===== src/rtl/npu_bus_master.sv =====
// Bus initiator for one NPU activation job: pipelined write Type, write Input, read Output.
// Keeps a one-entry type cache so that repeated activation types skip the type write.
module npu_bus_master #(
    parameter int unsigned       DWidth     = 32,
    parameter logic [DWidth-1:0] TypeAddr   = 'h0,
    parameter logic [DWidth-1:0] InputAddr  = 'h4,
    parameter logic [DWidth-1:0] OutputAddr = 'h8
) (
    input  logic              clk_i,
    input  logic              rst_ni,
    input  logic              cmd_valid_i,
    output logic              cmd_ready_o,
    input  logic [DWidth-1:0] cmd_type_i,
    input  logic [DWidth-1:0] cmd_data_i,
    output logic              rsp_valid_o,
    input  logic              rsp_ready_i,
    output logic [DWidth-1:0] rsp_data_o,
    output logic              rsp_err_o,
    output logic              sel_o,
    output logic              trans_o,
    output logic              write_o,
    output logic [DWidth-1:0] addr_o,
    output logic [DWidth-1:0] wdata_o,
    output logic              ready_o,
    input  logic [DWidth-1:0] rdata_i,
    input  logic              resp_i,
    input  logic              ready_i
);

    typedef enum logic [2:0] {IDLE, A_TYPE, A_INPUT, A_READ, D_READ, RESP} state_e;
    typedef enum logic [1:0] {DP_NONE, DP_TYPE, DP_INPUT, DP_READ} dphase_e;

    state_e            state_q, state_d;
    dphase_e           dphase_q, dphase_d;
    logic              err_q, err_d;
    logic              dp_err, cache_hit;
    logic              cache_valid_q;
    logic [DWidth-1:0] cache_type_q, type_q, data_q;
    logic              sel_d, write_d;
    logic [DWidth-1:0] addr_d, wdata_d;

    assign ready_o   = ready_i;
    assign dp_err    = ready_i && resp_i && (dphase_q != DP_NONE);
    assign cache_hit = cache_valid_q && (cmd_type_i == cache_type_q);

    // State register; dphase tracks which transfer currently owns the data phase
    always_ff @(posedge clk_i or negedge rst_ni) begin
        if (!rst_ni) begin
            state_q  <= IDLE;
            dphase_q <= DP_NONE;
            err_q    <= 1'b0;
        end else begin
            state_q  <= state_d;
            dphase_q <= dphase_d;
            err_q    <= err_d;
        end
    end

    // Next state: every bus state advances only on the cycle the data phase completes
    always_comb begin
        state_d  = state_q;
        dphase_d = dphase_q;
        err_d    = err_q;
        case (state_q)
            IDLE: begin
                if (cmd_valid_i) begin
                    state_d  = cache_hit ? A_INPUT : A_TYPE;
                    dphase_d = DP_NONE;
                    err_d    = 1'b0;
                end
            end
            A_TYPE: begin
                if (ready_i) begin
                    state_d  = A_INPUT;
                    dphase_d = DP_TYPE;
                end
            end
            A_INPUT: begin
                if (ready_i) begin
                    state_d  = dp_err ? D_READ : A_READ;
                    dphase_d = DP_INPUT;
                end
            end
            A_READ: begin
                if (ready_i) begin
                    state_d  = D_READ;
                    dphase_d = DP_READ;
                end
            end
            D_READ: begin
                if (ready_i) begin
                    state_d  = RESP;
                    dphase_d = DP_NONE;
                end
            end
            RESP: begin
                if (rsp_ready_i) begin
                    state_d = IDLE;
                    err_d   = 1'b0;
                end
            end
            default: begin
                state_d  = IDLE;
                dphase_d = DP_NONE;
            end
        endcase
        if (dp_err) err_d = 1'b1;
    end

    // Bus outputs decoded from the next state so they can be registered
    always_comb begin
        sel_d   = 1'b0;
        write_d = 1'b0;
        addr_d  = '0;
        wdata_d = '0;
        case (state_d)
            A_TYPE:  begin sel_d = 1'b1; write_d = 1'b1; addr_d = TypeAddr;  end
            A_INPUT: begin sel_d = 1'b1; write_d = 1'b1; addr_d = InputAddr; end
            A_READ:  begin sel_d = 1'b1; addr_d = OutputAddr; end
            default: ;
        endcase
        case (dphase_d)
            DP_TYPE:  wdata_d = type_q;
            DP_INPUT: wdata_d = data_q;
            default:  wdata_d = '0;
        endcase
    end

    always_ff @(posedge clk_i or negedge rst_ni) begin
        if (!rst_ni) begin
            cmd_ready_o <= 1'b1;
            rsp_valid_o <= 1'b0;
            rsp_err_o   <= 1'b0;
            sel_o       <= 1'b0;
            trans_o     <= 1'b0;
            write_o     <= 1'b0;
            addr_o      <= '0;
            wdata_o     <= '0;
        end else begin
            cmd_ready_o <= (state_d == IDLE);
            rsp_valid_o <= (state_d == RESP);
            rsp_err_o   <= (state_d == RESP) && err_d;
            sel_o       <= sel_d;
            trans_o     <= sel_d;
            write_o     <= write_d;
            addr_o      <= addr_d;
            wdata_o     <= wdata_d;
        end
    end

    // Command latch, type cache and response data
    always_ff @(posedge clk_i or negedge rst_ni) begin
        if (!rst_ni) begin
            type_q        <= '0;
            data_q        <= '0;
            cache_type_q  <= '0;
            cache_valid_q <= 1'b0;
            rsp_data_o    <= '0;
        end else begin
            if (state_q == IDLE && cmd_valid_i) begin
                type_q <= cmd_type_i;
                data_q <= cmd_data_i;
            end
            if (dp_err) begin
                cache_valid_q <= 1'b0;
            end else if (ready_i && dphase_q == DP_TYPE) begin
                cache_valid_q <= 1'b1;
                cache_type_q  <= type_q;
            end
            if (state_q == D_READ && ready_i) begin
                rsp_data_o <= err_d ? '0 : rdata_i;
            end
        end
    end

endmodule


===== config.mk =====
export PLATFORM = ihp-sg13g2
export DESIGN_NAME = npu_bus_master
export DESIGN_NICKNAME = d
export VERILOG_FILES = /design/src/rtl/npu_bus_master.sv
export SDC_FILE = /design/constraint.sdc
export NUM_CORES = 1
export LEC_CHECK = 0
export ABC_AREA = 0
export BUFFER_PORTS_ARGS = -buffer_cell sg13g2_buf_2
export CAP_MARGIN = 30
export CORE_MARGIN = 20
export CORE_UTILIZATION = 45
export CTS_BUF_LIST = sg13g2_buf_8
export DETAILED_ROUTE_END_ITERATION = 8
export PLACE_DENSITY = 0.73
export SYNTH_ARGS = -nofsm -noshare
export SYNTH_HDL_FRONTEND = slang
export SYNTH_SLANG_ARGS = --single-unit

===== constraint.sdc =====
create_clock -name clk_i -period 1.5 [get_ports clk_i]
set_input_delay 0.15 -clock clk_i [delete_from_list [all_inputs] [get_ports clk_i]]
set_output_delay 0.15 -clock clk_i [all_outputs]
set_load 0.03 [all_outputs]

==> flow_summary.json, run 1 <==
{
  "initial_utilization": 0.466,
  "dp_slack_ns": 0.0913,
  "insertion_delay_ns": 0.31,
  "instances_no_fill": 924,
  "drc_errors": 0,
  "drtPass1Iterations": 4,
  "wl_per_cell_um": 32.1,
  "crit_chain": "buf_1, inv_2, nor2_1, and3_1, buf_1, nand2_1, o21ai_1",
  "track_usage": 0.0842,
  "wirelength_um": 29700,
  "crit_top_cell": "buf_1",
  "via_count": 5323,
  "r2r_cells": 7,
  "grt_pass1_vias": 5894,
  "violations": "fanout limit",
  "final_area_mm2": 0.0172,
  "hold_viol_final": 0,
  "layout-drive-gt1-share": 0.267,
  "die_y_um": 216,
  "crit_arrival_ns": 1.57,
  "ant_nets": 0,
  "n_tap_cell": 0,
  "startpoint_type": "flip-flop",
  "syn-cell-area_mm2": 0.0139,
  "power_density_mw_per_mm2": 1060,
  "grt_overflow": 0,
  "port_buffers": 174,
  "critPathTopFamily": "buffers and inverters",
  "htree_num_levels": 5,
  "final_util": 0.577,
  "required_ns": 1.67,
  "grt_pass1_wl_um": 43500,
  "dieWidth_um": 216,
  "antenna_found_initial": 0,
  "hp-class": "in2reg",
  "yosysUniqueCellTypes": 32,
  "cts_buffer_depth": 3,
  "yosysWarnings": 1,
  "fin_crit_sh": 0.936,
  "cts_resized": 0,
  "r2r_setup_slack_ns": 0.1,
  "power.total_mw": 18.3,
  "ys_ff_latch": 174,
  "cts_sinks": 174,
  "crit_buf_inv": 3,
  "startpoint": "state_q[2]$_DFF_PN0_",
  "core_mm2": 0.0298,
  "avgViaCountPerCell": 5.76,
  "cts-root-buf": "buf_8",
  "tightestPinTransition_ns": 0.264,
  "fin_nets": 1014,
  "maxSlewViolCount": 0,
  "cap_violations": 0,
  "rows": 45,
  "p_leak_nw": 926,
  "r2r-end": "rsp_data_o[8]$_DFFE_PN0P_",
  "skew_ns": 0.0139,
  "path_class": "reg2reg",
  "diodes": 0,
  "crit_end": "rsp_data_o[8]$_DFFE_PN0P_",
  "clk_pin_slew_ns": 0.03,
  "worst_slack_ns": 0.0954,
  "detailed_place_hpwl_um": 23100,
  "ios": 205,
  "cts_tree": "done",
  "synth_cells": 624,
  "setup_violations": 0,
  "cts_buffers": 49,
  "yosysSeqAreaShare": 0.613,
  "dpl_cell_area_mm2": 0.0156,
  "cp_max_fo": 8,
  "max_stage_delay_ns": 0.26,
  "max_freq_ghz": 0.712,
  "reg2reg_from": "state_q[2]$_DFF_PN0_",
  "grt_start_max_net_pins": 17,
  "drtIter0Drc": 236,
  "endpoint_kind": "flip-flop",
  "max_slew_margin": 0.895,
  "min_period_ns": 1.40,
  "gp_congestion": 0.562,
  "vdd_ir_drop_max_mv": 35.1,
  "dp_cells": 841,
  "fanout_violations": 1,
  "synth.avg_cell_area_um2": 22.3,
  "area_delta_synth_final_pct": 23.6,
  "cpMaxStageDelayCell": "dfrbpq_1",
  "cp.depth": 7,
  "dieArea_mm2": 0.0465,
  "status": "finished with violations"
}
power by group:
group	switching, mW	internal, mW
clock	1.37	2.42
sequential	0.782	9.14
combinational	2.37	2.20
repair_timing:
action,in CTS,in global routing
hold buffers,6,12
hold endpoints to repair,6,12
setup endpoints to repair,0,8
setup buffers,0,2
cell usage after synthesis:
cell,instances,share of area
nor3_1,1,0.00065
buf_1,39,0.020
inv_2,1,0.00052
a21oi_2,1,0.0010
xor2_1,2,0.0021
nor2_2,2,0.0016
and4_1,33,0.034
and2_1,2,0.0013
a21oi_1,6,0.0039
buf_4,6,0.0063
dfrbpq_1,174,0.61
nor4_1,3,0.0023
a22oi_1,1,0.00078
nand2b_1,10,0.0065
a221oi_1,1,0.0010
and3_1,1,0.00091
tielo,1,0.00052
a21o_1,33,0.030
nor2_1,6,0.0031
or2_1,5,0.0033
nand2_1,73,0.038
buf_2,20,0.013
mux2_1,97,0.13
nand3_1,5,0.0033
nor2b_1,5,0.0033
buf_8,8,0.014
inv_1,6,0.0023
o21ai_1,46,0.030
xnor2_1,26,0.027
nor3_2,1,0.0012
nand3b_1,1,0.00091
nand4_1,8,0.0063
sequential cells by signal, indices dropped and copies added (netlist names):
signal / cells
addr_o: 2
rsp_data_o: 32
write_o: 1
cache_valid_q: 1
state_q: 3
dphase_q: 2
rsp_valid_o: 1
data_q: 32
err_q: 1
wdata_o: 32
rsp_err_o: 1
trans_o: 1
type_q: 32
cmd_ready_o: 1
cache_type_q: 32
cell families (layout without fill, tap and decap cells):
| logic type | Yosys count | after routing | share of synthesized area |
|---|---|---|---|
| AOI/OAI and AO/OA | 88 | 88 | 0.0670 |
| xor gates and xnor gates | 28 | 28 | 0.0292 |
| buffers and inverters | 80 | 351 | 0.0561 |
| DFF | 174 | 174 | 0.613 |
| muxes | 97 | 97 | 0.127 |
| other | 1 | 30 | 0.000522 |
| and+or+nand+nor | 156 | 156 | 0.107 |
worst min-delay path, cell delays in order:
cell	delay, ns
buf_2	0.06
nand2_1	0.03
o21ai_1	0.05
worst min path at each step:
stage                                          start                         end  slack (ns)  cells past startpoint
after detailed placement   rsp_data_o[5]$_DFFE_PN0P_   rsp_data_o[5]$_DFFE_PN0P_        0.27                      2
after floorplan                               resp_i   cache_valid_q$_DFFE_PN0P_        0.23                      1
after global routing                      rdata_i[5]   rsp_data_o[5]$_DFFE_PN0P_      0.0005                      3
after CTS                                rdata_i[27]  rsp_data_o[27]$_DFFE_PN0P_      0.0005                      3
after global placement    rsp_data_o[11]$_DFFE_PN0P_  rsp_data_o[11]$_DFFE_PN0P_        0.27                      2
final                                    rdata_i[19]  rsp_data_o[19]$_DFFE_PN0P_        0.02                      3
per-stage QoR:
step,TNS [ns],hold WS (ns)
after floorplan,0,0.231
after global placement,0,0.270
after detailed placement,0,0.275
after CTS,0,0.000521
after global routing,-0.0206,0.000520
final,0,0.0179
cells in the final DEF, fill, tap and decap left out:
cell type | netlist | routed
buf_2 | 20 | 189
dfrbpq_1 | 174 | 174
mux2_1 | 97 | 97
nand2_1 | 73 | 73
buf_1 | 39 | 70
buf_8 | 8 | 50
o21ai_1 | 46 | 46
a21o_1 | 33 | 33
and4_1 | 33 | 33
tielo | 1 | 30
xnor2_1 | 26 | 26
inv_1 | 6 | 20
dlygate4sd3_1 | 0 | 18
nand2b_1 | 10 | 10
nand4_1 | 8 | 8
a21oi_1 | 6 | 6
nor2_1 | 6 | 6
nor2b_1 | 5 | 5
or2_1 | 5 | 5
nand3_1 | 5 | 5
nor4_1 | 3 | 3
buf_4 | 6 | 3
and2_1 | 2 | 2
xor2_1 | 2 | 2
nor2_2 | 2 | 2
inv_2 | 1 | 1
nor3_1 | 1 | 1
a221oi_1 | 1 | 1
a21oi_2 | 1 | 1
a22oi_1 | 1 | 1
and3_1 | 1 | 1
nand3b_1 | 1 | 1
nor3_2 | 1 | 1
layout make-up:
| class | count | area [um2] |
|---|---|---|
| fill | 1470 | 12600 |
| sequential | 174 | 8520 |
| multi-input combinational | 369 | 4590 |
| timing repair buffer | 281 | 2580 |
| clock buffer | 49 | 1160 |
| tie | 30 | 218 |
| clock inverter | 14 | 76.2 |
| inverter | 7 | 39.9 |
per-layer routing:
metal / wire length [um] / global-route usage / vias to the layer above
Metal4: 526 / 0.00124 / 0
Metal5: 0 / 0 / -
Metal3: 14100 / 0.144 / 78
Metal1: - / - / 2828
Metal2: 15100 / 0.197 / 2417
No activity file was read; power rests on OpenSTA's default activity.
==> run 2: changes to the inputs <==
==> constraint.sdc (replaced) <==
create_clock -name clk_i -period 1.4 [get_ports clk_i]
set_input_delay 0.14 -clock clk_i [delete_from_list [all_inputs] [get_ports clk_i]]
set_output_delay 0.14 -clock clk_i [all_outputs]
set_load 0.03 [all_outputs]
==> flow_summary.json, run 2 (synthesized netlist as in run 1, its figures left out) <==
{
  "maxSlewViolCount": 0,
  "critPathTopFamily": "buffers and inverters",
  "wirelength_um": 29700,
  "busiest_layer": "Metal2",
  "detailed_place_hpwl_um": 22900,
  "gp_congestion": 0.562,
  "startpoint_type": "flip-flop",
  "hp-class": "in2reg",
  "fin_nets": 1035,
  "drtIter0Drc": 151,
  "r2r_setup_slack_ns": 0.08,
  "avgViaCountPerCell": 5.72,
  "global_route.usage.metal4": 0.000670,
  "crit_chain": "or2_1, o21ai_1, a221oi_1, buf_2, buf_1, a21oi_2, buf_4, buf_2, a21o_1",
  "required_ns": 1.58,
  "cpMaxStageDelayCell": "dfrbpq_1",
  "track_usage": 0.0841,
  "port_buffers": 174,
  "clk_pin_slew_ns": 0.03,
  "area_delta_synth_final_pct": 26.3,
  "p_sw_frac": 0.246,
  "cts_sinks": 174,
  "p_leak_nw": 904,
  "crit_arrival_ns": 1.51,
  "final_cell_mix": "buf_2 (197), dfrbpq_1 (174), mux2_1 (97)",
  "mostFrequentLayoutCell": "buf_2",
  "ios": 205,
  "cts_buffer_depth": 3,
  "r2r_cells": 9,
  "max_stage_delay_ns": 0.23,
  "violations": "fanout limit",
  "drc_errors": 0,
  "ant_nets": 0,
  "grt_use_metal2": 0.198,
  "rows": 45,
  "combPwrFrac": 0.259,
  "cts_tree": "done",
  "p_int_mw": 14.9,
  "p_seq_frac": 0.536,
  "min_period_ns": 1.32,
  "core_mm2": 0.0298,
  "cp_max_fo": 8,
  "min_from": "rdata_i[8]",
  "via_count": 5408,
  "crit_buf_inv": 4,
  "diodes": 0,
  "cts-root-buf": "buf_8",
  "grt_pass1_vias": 5942,
  "grt_pass1_wl_um": 43900,
  "status": "finished with violations",
  "setup_violations": 0,
  "holdPathEnd": "rsp_data_o[8]$_DFFE_PN0P_",
  "htree_num_levels": 5,
  "insertion_delay_ns": 0.31,
  "pwr-share-clk": 0.205,
  "max_freq_ghz": 0.756,
  "antenna_found_initial": 0,
  "die_y_um": 216,
  "dp_cells": 852,
  "instances_no_fill": 945,
  "wl_per_cell_um": 31.5,
  "skew_ns": 0.00737,
  "holdPathStages": 3,
  "max_slew_margin": 0.857,
  "drtPass1Iterations": 4,
  "grt_overflow": 0,
  "grt_start_max_net_pins": 17,
  "reg2reg_from": "state_q[2]$_DFF_PN0_",
  "endpoint_kind": "flip-flop",
  "crit_top_cell": "buf_2",
  "n_tap_cell": 0,
  "tightestPinTransition_ns": 0.358,
  "dieArea_mm2": 0.0465,
  "layout-drive-gt1-share": 0.285,
  "grt_util_metal3": 0.143,
  "dieWidth_um": 216,
  "switchingPower_mw": 4.87,
  "cap_violations": 0,
  "path_class": "reg2reg",
  "fanout_violations": 1,
  "hold_viol_final": 0,
  "cts_buffers": 49,
  "vdd_ir_drop_max_mv": 40.2,
  "r2r-end": "wdata_o[17]$_DFF_PN0_",
  "fill_cells": 1475,
  "power_density_mw_per_mm2": 1130,
  "initial_utilization": 0.466,
  "fin_crit_sh": 0.945,
  "hold_slack_ns": 0.0194
}
[run 2: cell count changes in the layout (fill, tap and decap cells not counted)]
| cell | change |
|---|---|
| dlygate4sd3_1 | +5 |
| nand2_1 | -1 |
| nor4_1 | -1 |
| and3_2 | +1 |
| buf_2 | +8 |
| buf_1 | -3 |
| and3_1 | -1 |
| buf_8 | +7 |
| nand2_2 | +1 |
| nor4_2 | +1 |
| buf_4 | +4 |
[run 2: final cells by class]
type / instances / area, um2 / area share
tie: 30 / 218 / 0.0124
timing repair buffer: 302 / 2940 / 0.167
clock buffer: 49 / 1160 / 0.0658
sequential: 174 / 8520 / 0.486
multi-input combinational: 369 / 4600 / 0.262
clock inverter: 14 / 76.2 / 0.00434
inverter: 7 / 39.9 / 0.00227
[run 2: how the worst max path moves through the flow]
stage                                  to  slack [ns]  cells past startpoint            startpoint
3_3_place_gp        wdata_o[27]$_DFF_PN0_        0.02                      7  state_q[0]$_DFF_PN0_
2_1_floorplan       wdata_o[10]$_DFF_PN0_        0.28                      8  state_q[2]$_DFF_PN0_
5_1_grt         rsp_data_o[2]$_DFFE_PN0P_      -0.003                      7  state_q[2]$_DFF_PN0_
3_5_place_dp   rsp_data_o[11]$_DFFE_PN0P_       -0.05                      8  state_q[2]$_DFF_PN0_
6_report            wdata_o[17]$_DFF_PN0_        0.08                      9  state_q[2]$_DFF_PN0_
4_1_cts             wdata_o[17]$_DFF_PN0_       0.005                      7  state_q[0]$_DFF_PN0_
[run 2: power groups by stage]
stage                     Clock (mW)  Combinational [mW]  Sequential [mW]
final                           4.06                5.13             10.6
after global routing            4.33                5.55             10.8
after CTS                       4.10                5.06             10.6
after detailed placement           0                5.00             10.7
after global placement             0                4.92             10.7
after floorplan                    0                3.03             11.0
[run 2: layer usage]
layer   wire length (um)  up-vias  share of wire
Metal1                 -     2880              -
Metal2             15500     2502           0.52
Metal3             14100       26           0.47
Metal4               162        0         0.0054
Metal5                 0        -              0
[run 2: what timing repair did]
item,CTS,global route
hold buffers,16,7
resized for setup,1,8
setup endpoints to repair,8,60
setup buffers,0,7
hold endpoints to repair,16,7
pin swaps,1,4
gates cloned,0,0
[run 2: metrics by stage]
step	cell area [um2]	worst slack, ns	power (mW)	util	setup TNS, ns
6_report	17600	0.0765	19.8	0.589	0
5_1_grt	17600	-0.00297	20.7	0.589	-0.00297
4_1_cts	17400	0.00522	19.8	0.582	0
3_5_place_dp	15900	-0.0453	15.7	0.532	-0.187
3_3_place_gp	15900	0.0244	15.6	0.532	0
2_1_floorplan	14100	0.283	14.0	-	0
[run 2: worst register-to-register path, stage delays in order (launching register included)]
cell,delay (ns)
dfrbpq_1,0.23
or2_1,0.14
o21ai_1,0.11
a221oi_1,0.10
buf_2,0.11
buf_1,0.07
a21oi_2,0.07
buf_4,0.12
buf_2,0.13
a21o_1,0.14
==> run 3: changes to the inputs <==
--- a/config.mk
+++ b/config.mk
@@ -6,7 +6,7 @@
 export NUM_CORES = 1
 export LEC_CHECK = 0
 export ABC_AREA = 0
-export BUFFER_PORTS_ARGS = -buffer_cell sg13g2_buf_2
+export BUFFER_PORTS_ARGS = -buffer_cell sg13g2_buf_4
 export CAP_MARGIN = 30
 export CORE_MARGIN = 20
 export CORE_UTILIZATION = 45
==> flow_summary.json, run 3 (synthesized netlist as in run 1, its figures left out) <==
{
  "power.total_mw": 20.3,
  "p_sw_frac": 0.246,
  "max_stage_delay_ns": 0.24,
  "final_cell_mix": "buf_4 (179), dfrbpq_1 (173), mux2_1 (97)",
  "status": "finished with violations",
  "clk_pin_slew_ns": 0.03,
  "cts_tree": "done",
  "cts_buffer_depth": 3,
  "antenna_found_initial": 0,
  "insertion_delay_ns": 0.31,
  "max_slew_margin": 0.891,
  "startpoint_type": "flip-flop",
  "metal3_length_um": 14800,
  "crit_buf_inv": 5,
  "n_tap_cell": 0,
  "dp_cells": 851,
  "cts-root-buf": "buf_8",
  "setup_violations": 0,
  "cp_max_fo": 8,
  "hold_slack_ns": 0.0134,
  "tightestPinTransition_ns": 0.274,
  "rows": 45,
  "cpMaxStageDelayCell": "dfrbpq_1",
  "cts_buffers": 49,
  "crit_top_cell": "buf_1",
  "required_ns": 1.59,
  "skew_ns": 0.00735,
  "wirelength_um": 31200,
  "worst_slack_ns": 0.0853,
  "drc_errors": 0,
  "cap_violations": 0,
  "combPwrFrac": 0.273,
  "avgViaCountPerCell": 6.01,
  "gp_congestion": 0.564,
  "port_buffers": 174,
  "crit_chain": "buf_1, inv_1, a221oi_1, buf_2, buf_1, buf_8, and4_1, a21o_1",
  "cts_sinks": 174,
  "hp-class": "in2reg",
  "ant_nets": 0,
  "pwr-share-clk": 0.200,
  "power_density_mw_per_mm2": 1100,
  "wl_metal2_um": 15800,
  "layout-drive-gt1-share": 0.287,
  "maxSlewViolCount": 0,
  "metal4_length_um": 579,
  "dieWidth_um": 216,
  "max_freq_ghz": 0.761,
  "highest_layer": "Metal4",
  "fin_crit_sh": 0.939,
  "ios": 205,
  "critPathTopFamily": "buffers and inverters",
  "p_leak_nw": 880,
  "instances_no_fill": 941,
  "p_int_mw": 15.3,
  "fanout_violations": 1,
  "htree_num_levels": 5,
  "grt_pass1_wl_um": 45900,
  "dp_slack_ns": 0.00986,
  "vdd_ir_drop_max_mv": 8.46,
  "path_class": "reg2reg",
  "grt_start_max_net_pins": 17,
  "initial_utilization": 0.466,
  "die_y_um": 216,
  "grt_overflow": 0,
  "fin_nets": 1031,
  "core_mm2": 0.0298,
  "crit_arrival_ns": 1.50,
  "wl_per_cell_um": 33.1,
  "track_usage": 0.0877,
  "diodes": 0,
  "area_delta_synth_final_pct": 32.5,
  "violations": "fanout limit",
  "hold_viol_final": 0,
  "endpoint_kind": "flip-flop",
  "detailed_place_hpwl_um": 24200,
  "via_count": 5657,
  "grt_pass1_vias": 6167,
  "drtPass1Iterations": 4,
  "min_period_ns": 1.31,
  "p_seq_frac": 0.527,
  "dieArea_mm2": 0.0465,
  "switchingPower_mw": 5.01,
  "mostFrequentLayoutCell": "buf_4",
  "drtIter0Drc": 259
}
[run 3: tightest hold or removal path, cell delays in order]
cell     delay (ns)
buf_4          0.06
nand2_1        0.04
o21ai_1        0.05
[run 3: through the flow]
step	area [um2]	util	TNS (ns)
global placement	16700	0.561	0
detailed placement	16700	0.561	0
finish	18400	0.618	0
global route	18400	0.618	-0.0818
CTS	18200	0.609	0
floorplan	14100	-	0
[run 3: layer usage]
metal	global-route usage	up-vias
Metal1	-	2862
Metal2	0.209	2698
Metal3	0.147	97
Metal4	0.000958	0
Metal5	0	-
[run 3: what timing repair did]
item | CTS | global route
endpoints found under the hold margin | 12 | 7
pin swaps | 0 | 3
setup endpoints to repair | 8 | 54
hold buffers | 12 | 7
setup buffers | 0 | 9
gates resized for setup | 1 | 11
[run 3: final timing paths]
kind / start / to / slack, ns / depth (start not counted)
hold reg to reg: rsp_data_o[10]$_DFFE_PN0P_ / rsp_data_o[10]$_DFFE_PN0P_ / 0.29 / 2
hold / removal: rdata_i[14] / rsp_data_o[14]$_DFFE_PN0P_ / 0.01 / 3
setup / recovery: state_q[1]$_DFF_PN0_ / wdata_o[6]$_DFF_PN0_ / 0.09 / 8
min in group asynchronous: rst_ni / rsp_data_o[22]$_DFFE_PN0P_ / 0.14 / 2
max in group asynchronous: rst_ni / rsp_data_o[1]$_DFFE_PN0P_ / 0.82 / 3
setup reg to reg: state_q[1]$_DFF_PN0_ / wdata_o[6]$_DFF_PN0_ / 0.09 / 8
[run 3: layout make-up]
| class | instances | area (um2) |
|---|---|---|
| clock buffer | 49 | 1160 |
| clock inverter | 14 | 76.2 |
| fill | 1390 | 11400 |
| inverter | 7 | 39.9 |
| multi-input combinational | 369 | 4600 |
| sequential | 174 | 8530 |
| tie | 30 | 218 |
| timing repair buffer | 298 | 3800 |
[run 3: power groups by stage]
| stage | Combinational, mW | Clock, mW | Sequential [mW] |
|---|---|---|---|
| 2_1_floorplan | 3.03 | 0 | 11.0 |
| 3_3_place_gp | 5.18 | 0 | 10.7 |
| 3_5_place_dp | 5.32 | 0 | 10.7 |
| 4_1_cts | 5.38 | 4.10 | 10.7 |
| 5_1_grt | 5.95 | 4.31 | 10.9 |
| 6_report | 5.54 | 4.07 | 10.7 |
